File: src/rtl/scaler_v_ctrl_pkg.sv
// Shared types and constants for the vertical scaler
// configuration controller.
package scaler_pkg;

  localparam int FRAC_BITS = 12;
  localparam int LINE_STEP = 1 << FRAC_BITS;
  localparam int MAX_LINE_SIZE = 1024;
  localparam logic [15:0] STEP_MAX = 16'hFFFF;

  typedef enum logic [1:0] {
    IDLE,
    DIVIDE,
    CHECK,
    PENDING
  } state_t;

endpackage

File: src/rtl/scaler_v_ctrl_if.sv
// Resolution request channel: valid/ready plus the three
// geometry fields.
interface scaler_v_ctrl_if;

  logic        cfg_valid;
  logic        cfg_ready;
  logic [15:0] cfg_in_h;
  logic [15:0] cfg_in_w;
  logic [15:0] cfg_out_h;

  modport master (
    output cfg_valid,
    output cfg_in_h,
    output cfg_in_w,
    output cfg_out_h,
    input  cfg_ready
  );

  modport slave (
    input  cfg_valid,
    input  cfg_in_h,
    input  cfg_in_w,
    input  cfg_out_h,
    output cfg_ready
  );

endinterface

File: src/rtl/scaler_v_ctrl_udiv_serial.sv
// Restoring unsigned divider, one quotient bit per clock.
// done flags the cycle whose closing edge writes the last bit.
module udiv_serial #(
  parameter int N_WIDTH = 28,
  parameter int D_WIDTH = 16
) (
  input  logic               clk,
  input  logic               rst_n,
  input  logic               start,
  input  logic [N_WIDTH-1:0] dividend,
  input  logic [D_WIDTH-1:0] divisor,
  output logic [N_WIDTH-1:0] quotient,
  output logic               done
);

  localparam int CW = $clog2(N_WIDTH + 1);

  logic [D_WIDTH-1:0] rem;
  logic [D_WIDTH-1:0] dsr;
  logic [CW-1:0]      cnt;
  logic [D_WIDTH:0]   trial;
  logic               fit;

  assign trial = {rem, quotient[N_WIDTH-1]} - {1'b0, dsr};
  assign fit   = ~trial[D_WIDTH];
  assign done  = (cnt == CW'(1));

  always_ff @(posedge clk or negedge rst_n) begin
    if (!rst_n) begin
      rem      <= '0;
      dsr      <= '0;
      cnt      <= '0;
      quotient <= '0;
    end else if (start) begin
      rem      <= '0;
      dsr      <= divisor;
      cnt      <= CW'(N_WIDTH);
      quotient <= dividend;
    end else if (cnt != '0) begin
      // quotient doubles as the dividend shift register
      rem <= fit ? trial[D_WIDTH-1:0]
                 : {rem[D_WIDTH-2:0], quotient[N_WIDTH-1]};
      quotient <= {quotient[N_WIDTH-2:0], fit};
      cnt      <= cnt - CW'(1);
    end
  end

endmodule

File: src/rtl/scaler_v_ctrl.sv
// Vertical scaler config controller: divide, validate, and
// commit step/line size only on a frame start.
module scaler_v_ctrl #(
  parameter int LINE_STEP         = 4096,
  parameter int MAX_LINE_SIZE     = 1024,
  parameter int DEFAULT_STEP      = 4096,
  parameter int DEFAULT_LINE_SIZE = 1023
) (
  input  logic             clk,
  input  logic             rst_n,
  scaler_v_ctrl_if.slave   cfg,
  input  logic             de_i,
  input  logic             vs_i,
  output logic [15:0]      v_scale_step,
  output logic [15:0]      v_scale_line_size,
  output logic             cfg_applied,
  output logic             cfg_err,
  output logic             busy
);

  import scaler_pkg::*;

  localparam int FB = $clog2(LINE_STEP);
  localparam int NW = 16 + FB;
  localparam logic [16:0] MAX_W = 17'(MAX_LINE_SIZE);

  state_t state;
  state_t state_n;

  logic [15:0]   in_h;
  logic [15:0]   in_w;
  logic [15:0]   out_h;
  logic [15:0]   step_sh;
  logic [15:0]   size_sh;
  logic [NW-1:0] quo;
  logic          div_done;
  logic          accept;
  logic          fs;
  logic          reject;
  logic          commit;
  logic          err_c;
  logic [15:0]   step_c;

  assign fs            = de_i & vs_i;
  assign cfg.cfg_ready = (state == IDLE);
  assign busy          = (state != IDLE);
  assign accept        = cfg.cfg_valid & cfg.cfg_ready;

  udiv_serial #(
    .N_WIDTH(NW),
    .D_WIDTH(16)
  ) u_div (
    .clk     (clk),
    .rst_n   (rst_n),
    .start   (accept),
    .dividend({cfg.cfg_in_h, {FB{1'b0}}}),
    .divisor (cfg.cfg_out_h),
    .quotient(quo),
    .done    (div_done)
  );

  assign reject = (out_h == '0)
               | (in_h == '0)
               | (in_w == '0)
               | ({1'b0, in_w} > MAX_W)
               | (quo == '0);

  assign step_c = (|quo[NW-1:16]) ? STEP_MAX : quo[15:0];

  always_comb begin
    state_n = state;
    commit  = 1'b0;
    err_c   = 1'b0;
    unique case (state)
      IDLE: begin
        if (accept) state_n = DIVIDE;
      end
      DIVIDE: begin
        if (div_done) state_n = CHECK;
      end
      CHECK: begin
        if (reject) begin
          err_c   = 1'b1;
          state_n = IDLE;
        end else begin
          state_n = PENDING;
        end
      end
      PENDING: begin
        if (fs) begin
          commit  = 1'b1;
          state_n = IDLE;
        end
      end
      default: state_n = IDLE;
    endcase
  end

  always_ff @(posedge clk or negedge rst_n) begin
    if (!rst_n) begin
      state             <= IDLE;
      in_h              <= '0;
      in_w              <= '0;
      out_h             <= '0;
      step_sh           <= '0;
      size_sh           <= '0;
      v_scale_step      <= 16'(DEFAULT_STEP);
      v_scale_line_size <= 16'(DEFAULT_LINE_SIZE);
      cfg_applied       <= 1'b0;
      cfg_err           <= 1'b0;
    end else begin
      state       <= state_n;
      cfg_applied <= commit;
      cfg_err     <= err_c;
      if (accept) begin
        in_h  <= cfg.cfg_in_h;
        in_w  <= cfg.cfg_in_w;
        out_h <= cfg.cfg_out_h;
      end
      if (state == CHECK && !reject) begin
        step_sh <= step_c;
        size_sh <= in_w - 16'd1;
      end
      if (commit) begin
        v_scale_step      <= step_sh;
        v_scale_line_size <= size_sh;
      end
    end
  end

endmodule

File: src/flat_wrapper.sv
// flat-port wrapper written by rule: the top's interface ports become plain ports
module scaler_v_ctrl_flat import scaler_pkg::*;
#(
  parameter int LINE_STEP         = 4096,
  parameter int MAX_LINE_SIZE     = 1024,
  parameter int DEFAULT_STEP      = 4096,
  parameter int DEFAULT_LINE_SIZE = 1023
)
  (clk, rst_n, de_i, vs_i, v_scale_step, v_scale_line_size, cfg_applied, cfg_err, busy, cfg_cfg_valid, cfg_cfg_in_h, cfg_cfg_in_w, cfg_cfg_out_h, cfg_cfg_ready);
  scaler_v_ctrl_if cfg_i ();
  input  logic clk;
  input  logic rst_n;
  input  logic de_i;
  input  logic vs_i;
  output logic [15:0] v_scale_step;
  output logic [15:0] v_scale_line_size;
  output logic cfg_applied;
  output logic cfg_err;
  output logic busy;
  input wire logic [$bits(cfg_i.cfg_valid)-1:0] cfg_cfg_valid;
  input wire logic [$bits(cfg_i.cfg_in_h)-1:0] cfg_cfg_in_h;
  input wire logic [$bits(cfg_i.cfg_in_w)-1:0] cfg_cfg_in_w;
  input wire logic [$bits(cfg_i.cfg_out_h)-1:0] cfg_cfg_out_h;
  output wire logic [$bits(cfg_i.cfg_ready)-1:0] cfg_cfg_ready;
  assign cfg_i.cfg_valid = cfg_cfg_valid;
  assign cfg_i.cfg_in_h = cfg_cfg_in_h;
  assign cfg_i.cfg_in_w = cfg_cfg_in_w;
  assign cfg_i.cfg_out_h = cfg_cfg_out_h;
  assign cfg_cfg_ready = cfg_i.cfg_ready;
  scaler_v_ctrl #(.LINE_STEP(LINE_STEP), .MAX_LINE_SIZE(MAX_LINE_SIZE), .DEFAULT_STEP(DEFAULT_STEP), .DEFAULT_LINE_SIZE(DEFAULT_LINE_SIZE)) u_core (.clk(clk), .rst_n(rst_n), .cfg(cfg_i), .de_i(de_i), .vs_i(vs_i), .v_scale_step(v_scale_step), .v_scale_line_size(v_scale_line_size), .cfg_applied(cfg_applied), .cfg_err(cfg_err), .busy(busy));
endmodule
File: config.mk
export PLATFORM = asap7
export DESIGN_NAME = scaler_v_ctrl_flat
export DESIGN_NICKNAME = d
export VERILOG_FILES = /design/src/rtl/scaler_v_ctrl_pkg.sv /design/src/rtl/scaler_v_ctrl_if.sv /design/src/rtl/scaler_v_ctrl_udiv_serial.sv /design/src/rtl/scaler_v_ctrl.sv /design/src/flat_wrapper.sv
export SDC_FILE = /design/constraint.sdc
export NUM_CORES = 1
export LEC_CHECK = 0
export ABC_AREA = 1
export BUFFER_PORTS_ARGS = -buffer_cell BUFx2_ASAP7_75t_R
export CAP_MARGIN = 20
export CELL_PAD_IN_SITES_DETAIL_PLACEMENT = 1
export CELL_PAD_IN_SITES_GLOBAL_PLACEMENT = 2
export CORE_AREA = 1 1 19.6 19.8
export CORNER = TC
export CTS_CLUSTER_DIAMETER = 15
export DETAILED_ROUTE_END_ITERATION = 10
export DIE_AREA = 0 0 20.6 20.8
export PLACE_DENSITY = 0.88
export SLEW_MARGIN = 20
export SYNTH_ARGS = -nofsm -noshare
export SYNTH_HDL_FRONTEND = slang
export SYNTH_HIERARCHICAL = 1
export SYNTH_MINIMUM_KEEP_SIZE = 0
export SYNTH_SLANG_ARGS = --single-unit
File: constraint.sdc
# times in ps, capacitances in fF
create_clock -name clk -period 1070 [get_ports clk]
set_input_delay 107 -clock clk [delete_from_list [all_inputs] [get_ports clk]]
set_output_delay 107 -clock clk [all_outputs]
set_load 5 [all_outputs]
==> impl_metrics.csv, run 1 <==
group,metric,value,unit
run_status,status,"complete, no violations",
setup_path,critPathSlowestCell,"AND3x1",
sta,setup_viol,0,
detailed_routing,drt_iter0_markers,215,
setup_path,worstPathMaxFanout,28,
placed_design,portBuffers,88,
setup_path,path_cells,"AND3x1, INVx1, NAND2x1, INVx1, BUFx3, AO22x1, AO21x1",
placed_design,place_area,169,um2
sta,hold_viol,0,
run,maxCapViolations,0,
sta,fmax,1900,MHz
floorplanning,ios,89,
layout,seq_area,68.6,um2
setup_path,startpoint,"u_core/state[1]",
floorplanning,rows,69,
setup_path,worst_setup_path_start_kind,"register",
sta,fin_skew,7.65,ps
detailed_routing,wl_per_cell,1.79,um
clocking,cts-hold-fix-buffers,0,
sta,tightest_slew,230,ps
logic_synthesis,synthFlopType,"DFFASRHQNx1",
global_routing,grt_pass1_wl,4420,um
floorplanning,die_x,20.6,um
detailed_routing,avgViaCountPerCell,6.27,
logic_synthesis,synth_warnings,34,
logic_synthesis,netlist_instances,1046,
power,p_leak,0.107,uW
placed_design,dp_hpwl,1880,um
setup_path,worst_path_most_repeated_cell,"INVx1",
global_routing,overflow,0,
logic_synthesis,synth.distinct_cells,36,
sta,drv_slew,0,
logic_synthesis,yosysTopAreaCell,"DFFASRHQNx1",
layout,largest_register_ffs,28,
setup_path,reg2reg_from,"u_core/state[1]",
detailed_routing,drcViolationCount,0,
logic_synthesis,syn_area,154,um2
clocking,postCtsSetupBuffers,0,
clocking,cts_buffers,17,
logic_synthesis,synth.most_common_cell,"DFFASRHQNx1",
detailed_routing,ant_nets,0,
sta,slew_headroom,28.1,%
min_path,hold_path.class,"input port to asynchronous set/reset pin",
layout,top_register,"u_core/u_div/quotient",
layout,nNetsFinal,1361,
sta,rsz0062_at_grt,"no",
placed_design,place.gp.congestion,0.546,
global_routing,grt_start_max_net_pins,127,
clocking,ctsResizeCount,0,
global_routing,track_usage,7.79,%
sta,finalSetupTns,0,ps
layout,fill_cells,2314,
detailed_routing,firstDrtPassIters,4,
layout,diodes,0,
power,p_per_area,7600,nW/um2
clocking,cts_root_buf,"BUFx4",
setup_path,arrival,607,ps
logic_synthesis,synthArstFlopShare,100,%
floorplanning,fp.dieArea,428,um2
logic_synthesis,synth.yosys.seq_area_share,44.7,%
floorplanning,core-area,345,um2
floorplanning,die_y,20.8,um
logic_synthesis,postSynthAreaPerCell,0.147,um2
layout,synthToLayoutAreaGrowth,13.9,%
detailed_routing,drt_wl_total,2610,um
layout,post_route_cells_drive_above_1_share,22.2,%
sta,fin_crit,527,ps
clocking,clockBufferDepth,2,
setup_path,crit_required,1150,ps
logic_synthesis,synth_top_area_share,44.7,%
clocking,cts_max_level,4,
setup_path,max_stage_delay,122,ps
floorplanning,start_util,44.5,%
global_routing,grt_pass1_vias,9067,
sta,fin_crit_sh,49.2,%
layout,multi_input_area,73.8,um2
clocking,cts_tree,"done",
clocking,clock-sinks,181,
logic_synthesis,ys_ff_latch,181,
setup_path,end_kind,"register",
logic_synthesis,synthTopCellsByCount,"DFFASRHQNx1 (181), NOR2x1 (170), INVx1 (143), AO21x1 (98), NAND2x1 (93)",
logic_synthesis,synthTopCellsByArea,"DFFASRHQNx1 (45%), NOR2x1 (9.7%), OAI21x1 (5.7%), AO21x1 (5.6%), NAND2x1 (5.3%)",
clocking,insertion_delay,89,ps
layout,fin_area,175,um2
setup_path,crit_type,"register to register",
clocking,clk_pin_slew,18,ps
power,ir_drop,1.85,mV
detailed_routing,num_vias,9145,
[worst paths after layout]
check / slack, ps / cells after the start / endpoint
min reg2reg: 64 / 1 / u_core/size_sh[12]
min: 32 / 1 / u_core/in_h[14]
max: 543 / 7 / u_core/u_div/quotient[0]
max reg2reg: 543 / 7 / u_core/u_div/quotient[0]
min in group clk: 37 / 2 / u_core/in_w[8]
max in group asynchronous: 854 / 2 / u_core/v_scale_line_size[7]
[critical path: cells and delay by family, from the launching register on]
| kind | cells | cell delay (ps) |
|---|---|---|
| compound gates | 2 | 66 |
| buf+inv | 3 | 186 |
| flops | 1 | 82 |
| simple gates | 2 | 174 |
[cells by family after synthesis]
| logic type | after synthesis | synth area share, % |
|---|---|---|
| buffers and inverters | 191 | 7.14 |
| adder cells (fa/ha/maj) | 1 | 0.133 |
| flip-flops | 181 | 44.7 |
| other | 3 | 0.0855 |
| AO/OA/AOI/OAI | 240 | 16.9 |
| XOR/XNOR | 39 | 4.07 |
| AND/OR/NAND/NOR | 391 | 27.0 |
[per-layer routing]
| layer | wire [um] | global-route usage [%] |
|---|---|---|
| M2 | 1070 | 17.7 |
| M3 | 1360 | 16.3 |
| M4 | 105 | 1.78 |
| M5 | 76 | 2.20 |
| M6 | 0 | 0 |
| M7 | 0 | 0 |
[cell type report]
class	count	share of cell area [%]
Clock buffer	18	2.04
Clock inverter	14	1.16
Inverter	145	3.67
Multi-Input combinational cell	671	42.2
Sequential cell	181	39.2
Tap cell	138	2.30
Tie cell	193	4.83
Timing Repair Buffer	98	4.53
[layout by cell type, fill, tap and decap left out, drive strengths merged]
cell and count:
FA 1, AND3 7, AOI221 1, AO21 98, INV 156, OR2 16
AO22 1, XOR2 29, AND2 33, TIEHI 181, TIELO 12, OR3 1
OAI21 75, NAND3 29, AOI21 27, DFFASRHQN 181, AOI211 1, AND4 1
CKINVDC 3, OA21 11, BUF 116, NOR2 184, XNOR2 10, AO221 25
AND5 1, OAI22 1, NAND2 119
[stage by stage]
step | hold slack [ps] | std cells | worst slack (ps) | utilization (%) | power [uW]
floorplan | 62.5 | 1236 | 637 | - | 1110
detailed placement | 65.4 | 1424 | 512 | 48.9 | 1170
CTS | 31.9 | 1456 | 540 | 50.5 | 1340
finish | 32.3 | 1458 | 543 | 50.7 | 1330
global placement | 63.8 | 1424 | 521 | 48.9 | 1170
global route | 28.6 | 1458 | 514 | 50.7 | 1390
[report_power, final]
part	switching [uW]	total [uW]	internal (uW)	leakage, uW
registers	74.9	405	330	0.0304
clock network	84.1	161	77.2	0.00712
logic	446	762	316	0.0692
(Power assumes the default switching activity.)
==> inputs of run 2 (changes only) <==
- CORE_AREA: 1 1 19.6 19.8 -> 1 1 20.3 20.5
- DIE_AREA: 0 0 20.6 20.8 -> 0 0 21.3 21.5
- PLACE_DENSITY: 0.88 -> 0.83
- clock period: 1070 -> 490 ps (I/O delays scaled with it)
==> impl_metrics.csv, run 2 (same netlist as run 1, synthesis figures left out) <==
group,metric,value,unit
setup_path,crit_type,"register to register",
layout,largest_register_ffs,28,
clocking,cts-hold-fix-buffers,99,
floorplanning,die_x,21.3,um
layout,diodes,0,
global_routing,track_usage,7.66,%
power,p_per_area,16000,nW/um2
sta,hold_viol,0,
sta,fin_skew,5.84,ps
clocking,insertion_delay,88,ps
placed_design,dp_hpwl,1980,um
floorplanning,rows,71,
setup_path,reg2reg_from,"u_core/u_div/quotient[27]",
sta,slew_headroom,19.8,%
power,ir_drop,4.46,mV
min_path,min_from,"de_i",
power,p_leak,0.113,uW
clocking,clk_pin_slew,17,ps
clocking,clock-sinks,181,
detailed_routing,drcViolationCount,0,
layout,synthToLayoutAreaGrowth,18.3,%
layout,nNetsFinal,1466,
global_routing,grt_pass1_vias,9481,
setup_path,end_kind,"register",
layout,final_cell_mix,"BUFx2 (187), DFFASRHQNx1 (181), TIEHIx1 (181)",
clocking,cts_buffers,17,
clocking,postCtsSetupBuffers,0,
placed_design,place.gp.congestion,0.538,
run_status,status,"complete, no violations",
floorplanning,die_y,21.5,um
setup_path,rrSetupSlack,98,ps
setup_path,arrival,457,ps
clocking,cts_root_buf,"BUFx4",
floorplanning,core-area,369,um2
sta,fin_hold_ws,5.30,ps
sta,fin_crit,392,ps
power,power_frac_comb,57.5,%
detailed_routing,num_vias,9489,
detailed_routing,wl_per_cell,1.75,um
power,power.clock.fraction,12.1,%
power,intPower,1600,uW
clocking,cts_max_level,4,
layout,top_register,"u_core/u_div/quotient",
setup_path,worst_setup_path_start_kind,"register",
run,maxCapViolations,0,
detailed_routing,ant_nets,0,
sta,fin_crit_sh,79.9,%
sta,drv_slew,0,
layout,post_route_cells_drive_above_1_share,27.9,%
detailed_routing,firstDrtPassIters,4,
power,p_sw,1310,uW
global_routing,grt_start_max_net_pins,159,
global_routing,overflow,0,
detailed_routing,drt_iter0_markers,245,
sta,fmax,2550,MHz
floorplanning,start_util,41.7,%
sta,tightest_slew,257,ps
clocking,clockBufferDepth,2,
sta,finalSetupTns,0,ps
detailed_routing,drt_wl_total,2740,um
layout,final_common_cell,"BUFx2",
floorplanning,fp.dieArea,458,um2
global_routing,grt_pass1_wl,4550,um
power,swShare,44.9,%
sta,rsz0062_at_grt,"no",
layout,fill_cells,2474,
detailed_routing,avgViaCountPerCell,6.06,
floorplanning,ios,89,
clocking,cts_tree,"done",
sta,setup_viol,0,
min_path,hold_path.class,"input port to register",
setup_path,crit_required,555,ps
placed_design,place_ws,96.4,ps
setup_path,worstPathMaxFanout,16,
setup_path,startpoint,"u_core/u_div/quotient[27]",
placed_design,portBuffers,88,
sta,setup_slack,98.4,ps
clocking,ctsResizeCount,0,
power,seq_power_share,30.4,%
run 2: changes by cell type in the layout (fill, tap and decap cells not counted), sizes merged:
cell,delta
CKINVDC,-3
INV,-1
BUF,+108
run 2: routing by layer:
| metal | vias up | share of wire, % | GRT usage (%) | routed length (um) |
|---|---|---|---|---|
| M4 | 78 | 4.2 | 1.72 | 115 |
| M6 | 0 | 0 | 0 | 0 |
| M2 | 5329 | 40 | 16.8 | 1090 |
| M7 | - | 0 | 0 | 0 |
| M1 | 3811 | - | - | - |
| M3 | 269 | 53 | 16.5 | 1460 |
| M5 | 2 | 2.8 | 2.30 | 78 |
run 2: cell type report:
type	count	area (um2)	share of cell area [%]
Clock buffer	21	4.16	2.29
Tap cell	142	4.14	2.28
Tie cell	193	8.44	4.65
Multi-Input combinational cell	671	73.8	40.6
Timing Repair Buffer	203	15.2	8.39
Clock inverter	10	0.846	0.466
Sequential cell	181	68.6	37.8
Inverter	145	6.42	3.53
run 2: final timing paths:
check | to | cells after the start
worst min-delay path | u_core/state[0] | 4
worst max register to register | u_core/u_div/rem[13] | 11
min in group asynchronous | u_core/u_div/quotient[13] | 3
max in group asynchronous | u_core/u_div/dsr[11] | 4
worst max-delay path | u_core/u_div/rem[13] | 11
worst min register to register | u_core/size_sh[12] | 1
run 2: power groups by stage:
| stage | Combinational, uW | Sequential (uW) | Clock, uW |
|---|---|---|---|
| after floorplan | 1550 | 871 | 0 |
| after global placement | 1660 | 894 | 0 |
| after detailed placement | 1670 | 896 | 0 |
| after CTS | 1690 | 886 | 358 |
| after global routing | 1770 | 898 | 371 |
| final | 1670 | 884 | 351 |
run 2: critical path, cell delays in order (launching register included):
cell         delay [ps]
DFFASRHQNx1          75
NAND2x1              28
INVx1                17
FAx1                 23
INVx1                21
NOR2x1               16
OAI21x1              16
OAI21x1              27
AOI21x1              22
XOR2x2               75
NOR2x1               31
OAI21x1              18
run 2: metrics by stage:
stage / power, uW / std cells / cell area [um2] / utilization [%]
2_1_floorplan: 2420 / 1236 / 162 / -
3_3_place_gp: 2550 / 1435 / 169 / 46.0
4_1_cts: 2940 / 1565 / 182 / 49.3
5_1_grt: 3040 / 1566 / 182 / 49.3
6_report: 2910 / 1566 / 182 / 49.3
3_5_place_dp: 2570 / 1435 / 169 / 46.0
==> inputs of run 3 (changes only) <==
- ABC_AREA: 1 -> 0
- CORE_AREA: 1 1 20.3 20.5 -> 1 1 20.1 20.3
- DIE_AREA: 0 0 21.3 21.5 -> 0 0 21.1 21.3
- PLACE_DENSITY: 0.83 -> 0.8
- clock period: 490 -> 340 ps (I/O delays scaled with it)
==> impl_metrics.csv, run 3 <==
group,metric,value,unit
run_status,status,"complete, but fails checks",
run_status,violations,"setup timing",
setup_path,cp_top_family,"compound AO/OA/AOI/OAI gates",
layout,final_common_cell,"BUFx2",
global_routing,grt_start_max_net_pins,75,
logic_synthesis,synthFlopType,"DFFASRHQNx1",
logic_synthesis,synth.yosys.seq_area_share,50.5,%
detailed_routing,ant_nets,0,
logic_synthesis,postSynthAreaPerCell,0.148,um2
layout,fin_area,180,um2
floorplanning,start_util,37.2,%
sta,fin_crit,382,ps
global_routing,grt_pass1_vias,9720,
sta,setup_viol,17,
power,p_leak,0.130,uW
clocking,cts_tree,"done",
clocking,cts_root_buf,"BUFx4",
clocking,cts_max_level,4,
global_routing,overflow,0,
logic_synthesis,synthTopCellsByCount,"DFFASRHQNx1 (181), AO21x1 (130), INVx1 (105), NAND2x1 (79)",
placed_design,dp.cells,1370,
setup_path,worst_setup_path_start_kind,"register",
floorplanning,ios,89,
clocking,clk_pin_slew,18,ps
detailed_routing,wl_per_cell,1.89,um
sta,rsz0062_at_grt,"yes",
logic_synthesis,synth_comb_area_leader,"compound AO/OA/AOI/OAI gates",
logic_synthesis,synth-simple-area-share,18.2,%
floorplanning,fp.dieArea,449,um2
clocking,cts_buffers,17,
detailed_routing,drt-m2-wl,1260,um
layout,final_cells,1588,
sta,fmax,2620,MHz
setup_path,path_cells,"INVx2, AND2x4, FAx1, MAJx2, MAJx2, AO21x2, AO221x1, XNOR2x2, BUFx3, OAI21x1, AO21x1, OA211x2",
sta,setup_slack,-41.8,ps
detailed_routing,drt_wl_total,3010,um
sta,hold_viol,0,
setup_path,end_kind,"register",
power,ir_drop,6.52,mV
logic_synthesis,yosys.area_share.xor_xnor,4.41,%
sta,drv_slew,0,
run,maxCapViolations,0,
setup_path,crit_required,420,ps
clocking,clock-sinks,181,
placed_design,portBuffers,88,
sta,fin_hold_ws,8.04,ps
logic_synthesis,synthTopCellsByArea,"DFFASRHQNx1 (50%), AO21x1 (8.4%), NAND2x1 (5.1%), OA21x2 (4.2%), AND2x2 (3.6%)",
logic_synthesis,synthArstFlopShare,100,%
detailed_routing,firstDrtPassIters,4,
sta,fin_skew,6.59,ps
placed_design,place.gp.congestion,0.544,
setup_path,worst_path_most_repeated_cell,"MAJx2",
logic_synthesis,synth_compound_area_share,19.5,%
detailed_routing,drcViolationCount,0,
logic_synthesis,netlist_instances,917,
setup_path,worstPathMaxFanout,4,
floorplanning,core-area,365,um2
layout,synthToLayoutAreaGrowth,32.2,%
logic_synthesis,synth.distinct_cells,41,
global_routing,track_usage,8.24,%
setup_path,arrival,461,ps
setup_path,path_buf_inv,2,
layout,largest_register_ffs,28,
detailed_routing,num_vias,9882,
logic_synthesis,synth_top_area_share,50.5,%
sta,tightest_slew,118,ps
placed_design,dp_hpwl,2000,um
global_routing,grt_pass1_wl,4820,um
layout,top_register,"u_core/u_div/quotient",
detailed_routing,m3_wirelength,1560,um
logic_synthesis,yosysTopAreaCell,"DFFASRHQNx1",
logic_synthesis,syn_area,136,um2
layout,nNetsFinal,1488,
logic_synthesis,ys_ff_latch,181,
setup_path,critPathSlowestCell,"DFFASRHQNx1",
logic_synthesis,synth_warnings,34,
sta,fin_crit_sh,112,%
min_path,hold_path.class,"input port to register",
placed_design,place_area,159,um2
sta,slew_headroom,63.1,%
detailed_routing,dr_wl_m4,121,um
layout,post_route_cells_drive_above_1_share,41.1,%
clocking,clockBufferDepth,2,
power,p_per_area,22800,nW/um2
layout,multi_input_area,58.9,um2
logic_synthesis,synth_fa_ha_area_share,0.922,%
detailed_routing,avgViaCountPerCell,6.22,
layout,final_cell_mix,"BUFx2 (255), DFFASRHQNx1 (181), TIEHIx1 (181)",
setup_path,max_stage_delay,65,ps
floorplanning,die_x,21.1,um
layout,seq_area,68.6,um2
clocking,insertion_delay,89,ps
floorplanning,rows,71,
logic_synthesis,synth.most_common_cell,"DFFASRHQNx1",
floorplanning,die_y,21.3,um
layout,fill_cells,2532,
detailed_routing,drt_iter0_markers,214,
setup_path,crit_type,"register to register",
layout,diodes,0,
run 3: cell type report:
cell class              count  share of cell area, %
repair buffers            357                   16.6
inverters                 106                   2.65
well taps                 142                   2.30
flip-flops and latches    181                   38.2
tie cells                 193                   4.70
multi-input cells         578                   32.7
clock buffers              19                   2.10
clock inverters            12                  0.770
run 3: layer usage:
metal,vias to the layer above,part of all wire (%),track usage (%)
M4,65,4.0,1.77
M6,0,0,0
M1,3897,-,-
M5,0,2.1,2.05
M3,299,52,17.4
M7,-,0,0
M2,5621,42,18.9
run 3: power by group:
part	switching (uW)	internal [uW]
sequential	189	1020
clock	252	250
combinational	1050	1330
run 3: cell families (layout without fill, tap and decap cells):
kind of cell | after synthesis | after routing
simple gates | 274 | 274
flops | 181 | 181
other cells | 3 | 193
buf+inv | 155 | 494
compound gates | 258 | 258
xor+xnor | 37 | 37
fa+ha+maj | 9 | 9
run 3: through the flow:
stage / setup slack (ps) / utilization, % / setup TNS, ps / total power [uW]
after floorplan: -40.4 / - / -611 / 2990
after global placement: -36.4 / 43.6 / -512 / 3440
after detailed placement: -39.8 / 43.6 / -567 / 3460
after CTS: -41.4 / 48.5 / -662 / 4100
after global routing: -52.1 / 49.2 / -954 / 4260
final: -41.8 / 49.2 / -645 / 4100
run 3: worst paths after layout:
kind                       cells after the start                            to                 from  slack, ps
min                                            4     u_core/u_div/quotient[27]     cfg_cfg_in_h[15]          8
max                                           12          u_core/u_div/rem[15]  u_core/u_div/dsr[0]        -42
max reg2reg                                   12          u_core/u_div/rem[15]  u_core/u_div/dsr[0]        -42
min reg2reg                                    2  u_core/v_scale_line_size[12]   u_core/size_sh[12]         65
min in group asynchronous                      5                u_core/in_w[3]                rst_n         16
max in group asynchronous                      5   u_core/v_scale_line_size[6]                rst_n        257
run 3: worst reg2reg max path: cells and delay by family (launching register included):
kind	cells	stage delay [ps]
AO/OA/AOI/OAI	5	125
adder cells (fa/ha/maj)	3	87
flip-flops	1	65
buffers and inverters	2	39
XOR/XNOR	1	38
AND/OR/NAND/NOR	1	21
run 3: timing repair:
action,4_1_cts,5_1_grt
pin swaps,2,27
gates cloned,3,6
endpoints found under the setup margin,32,49
endpoints found under the hold margin,141,5
setup buffers,2,8
hold buffers,165,4
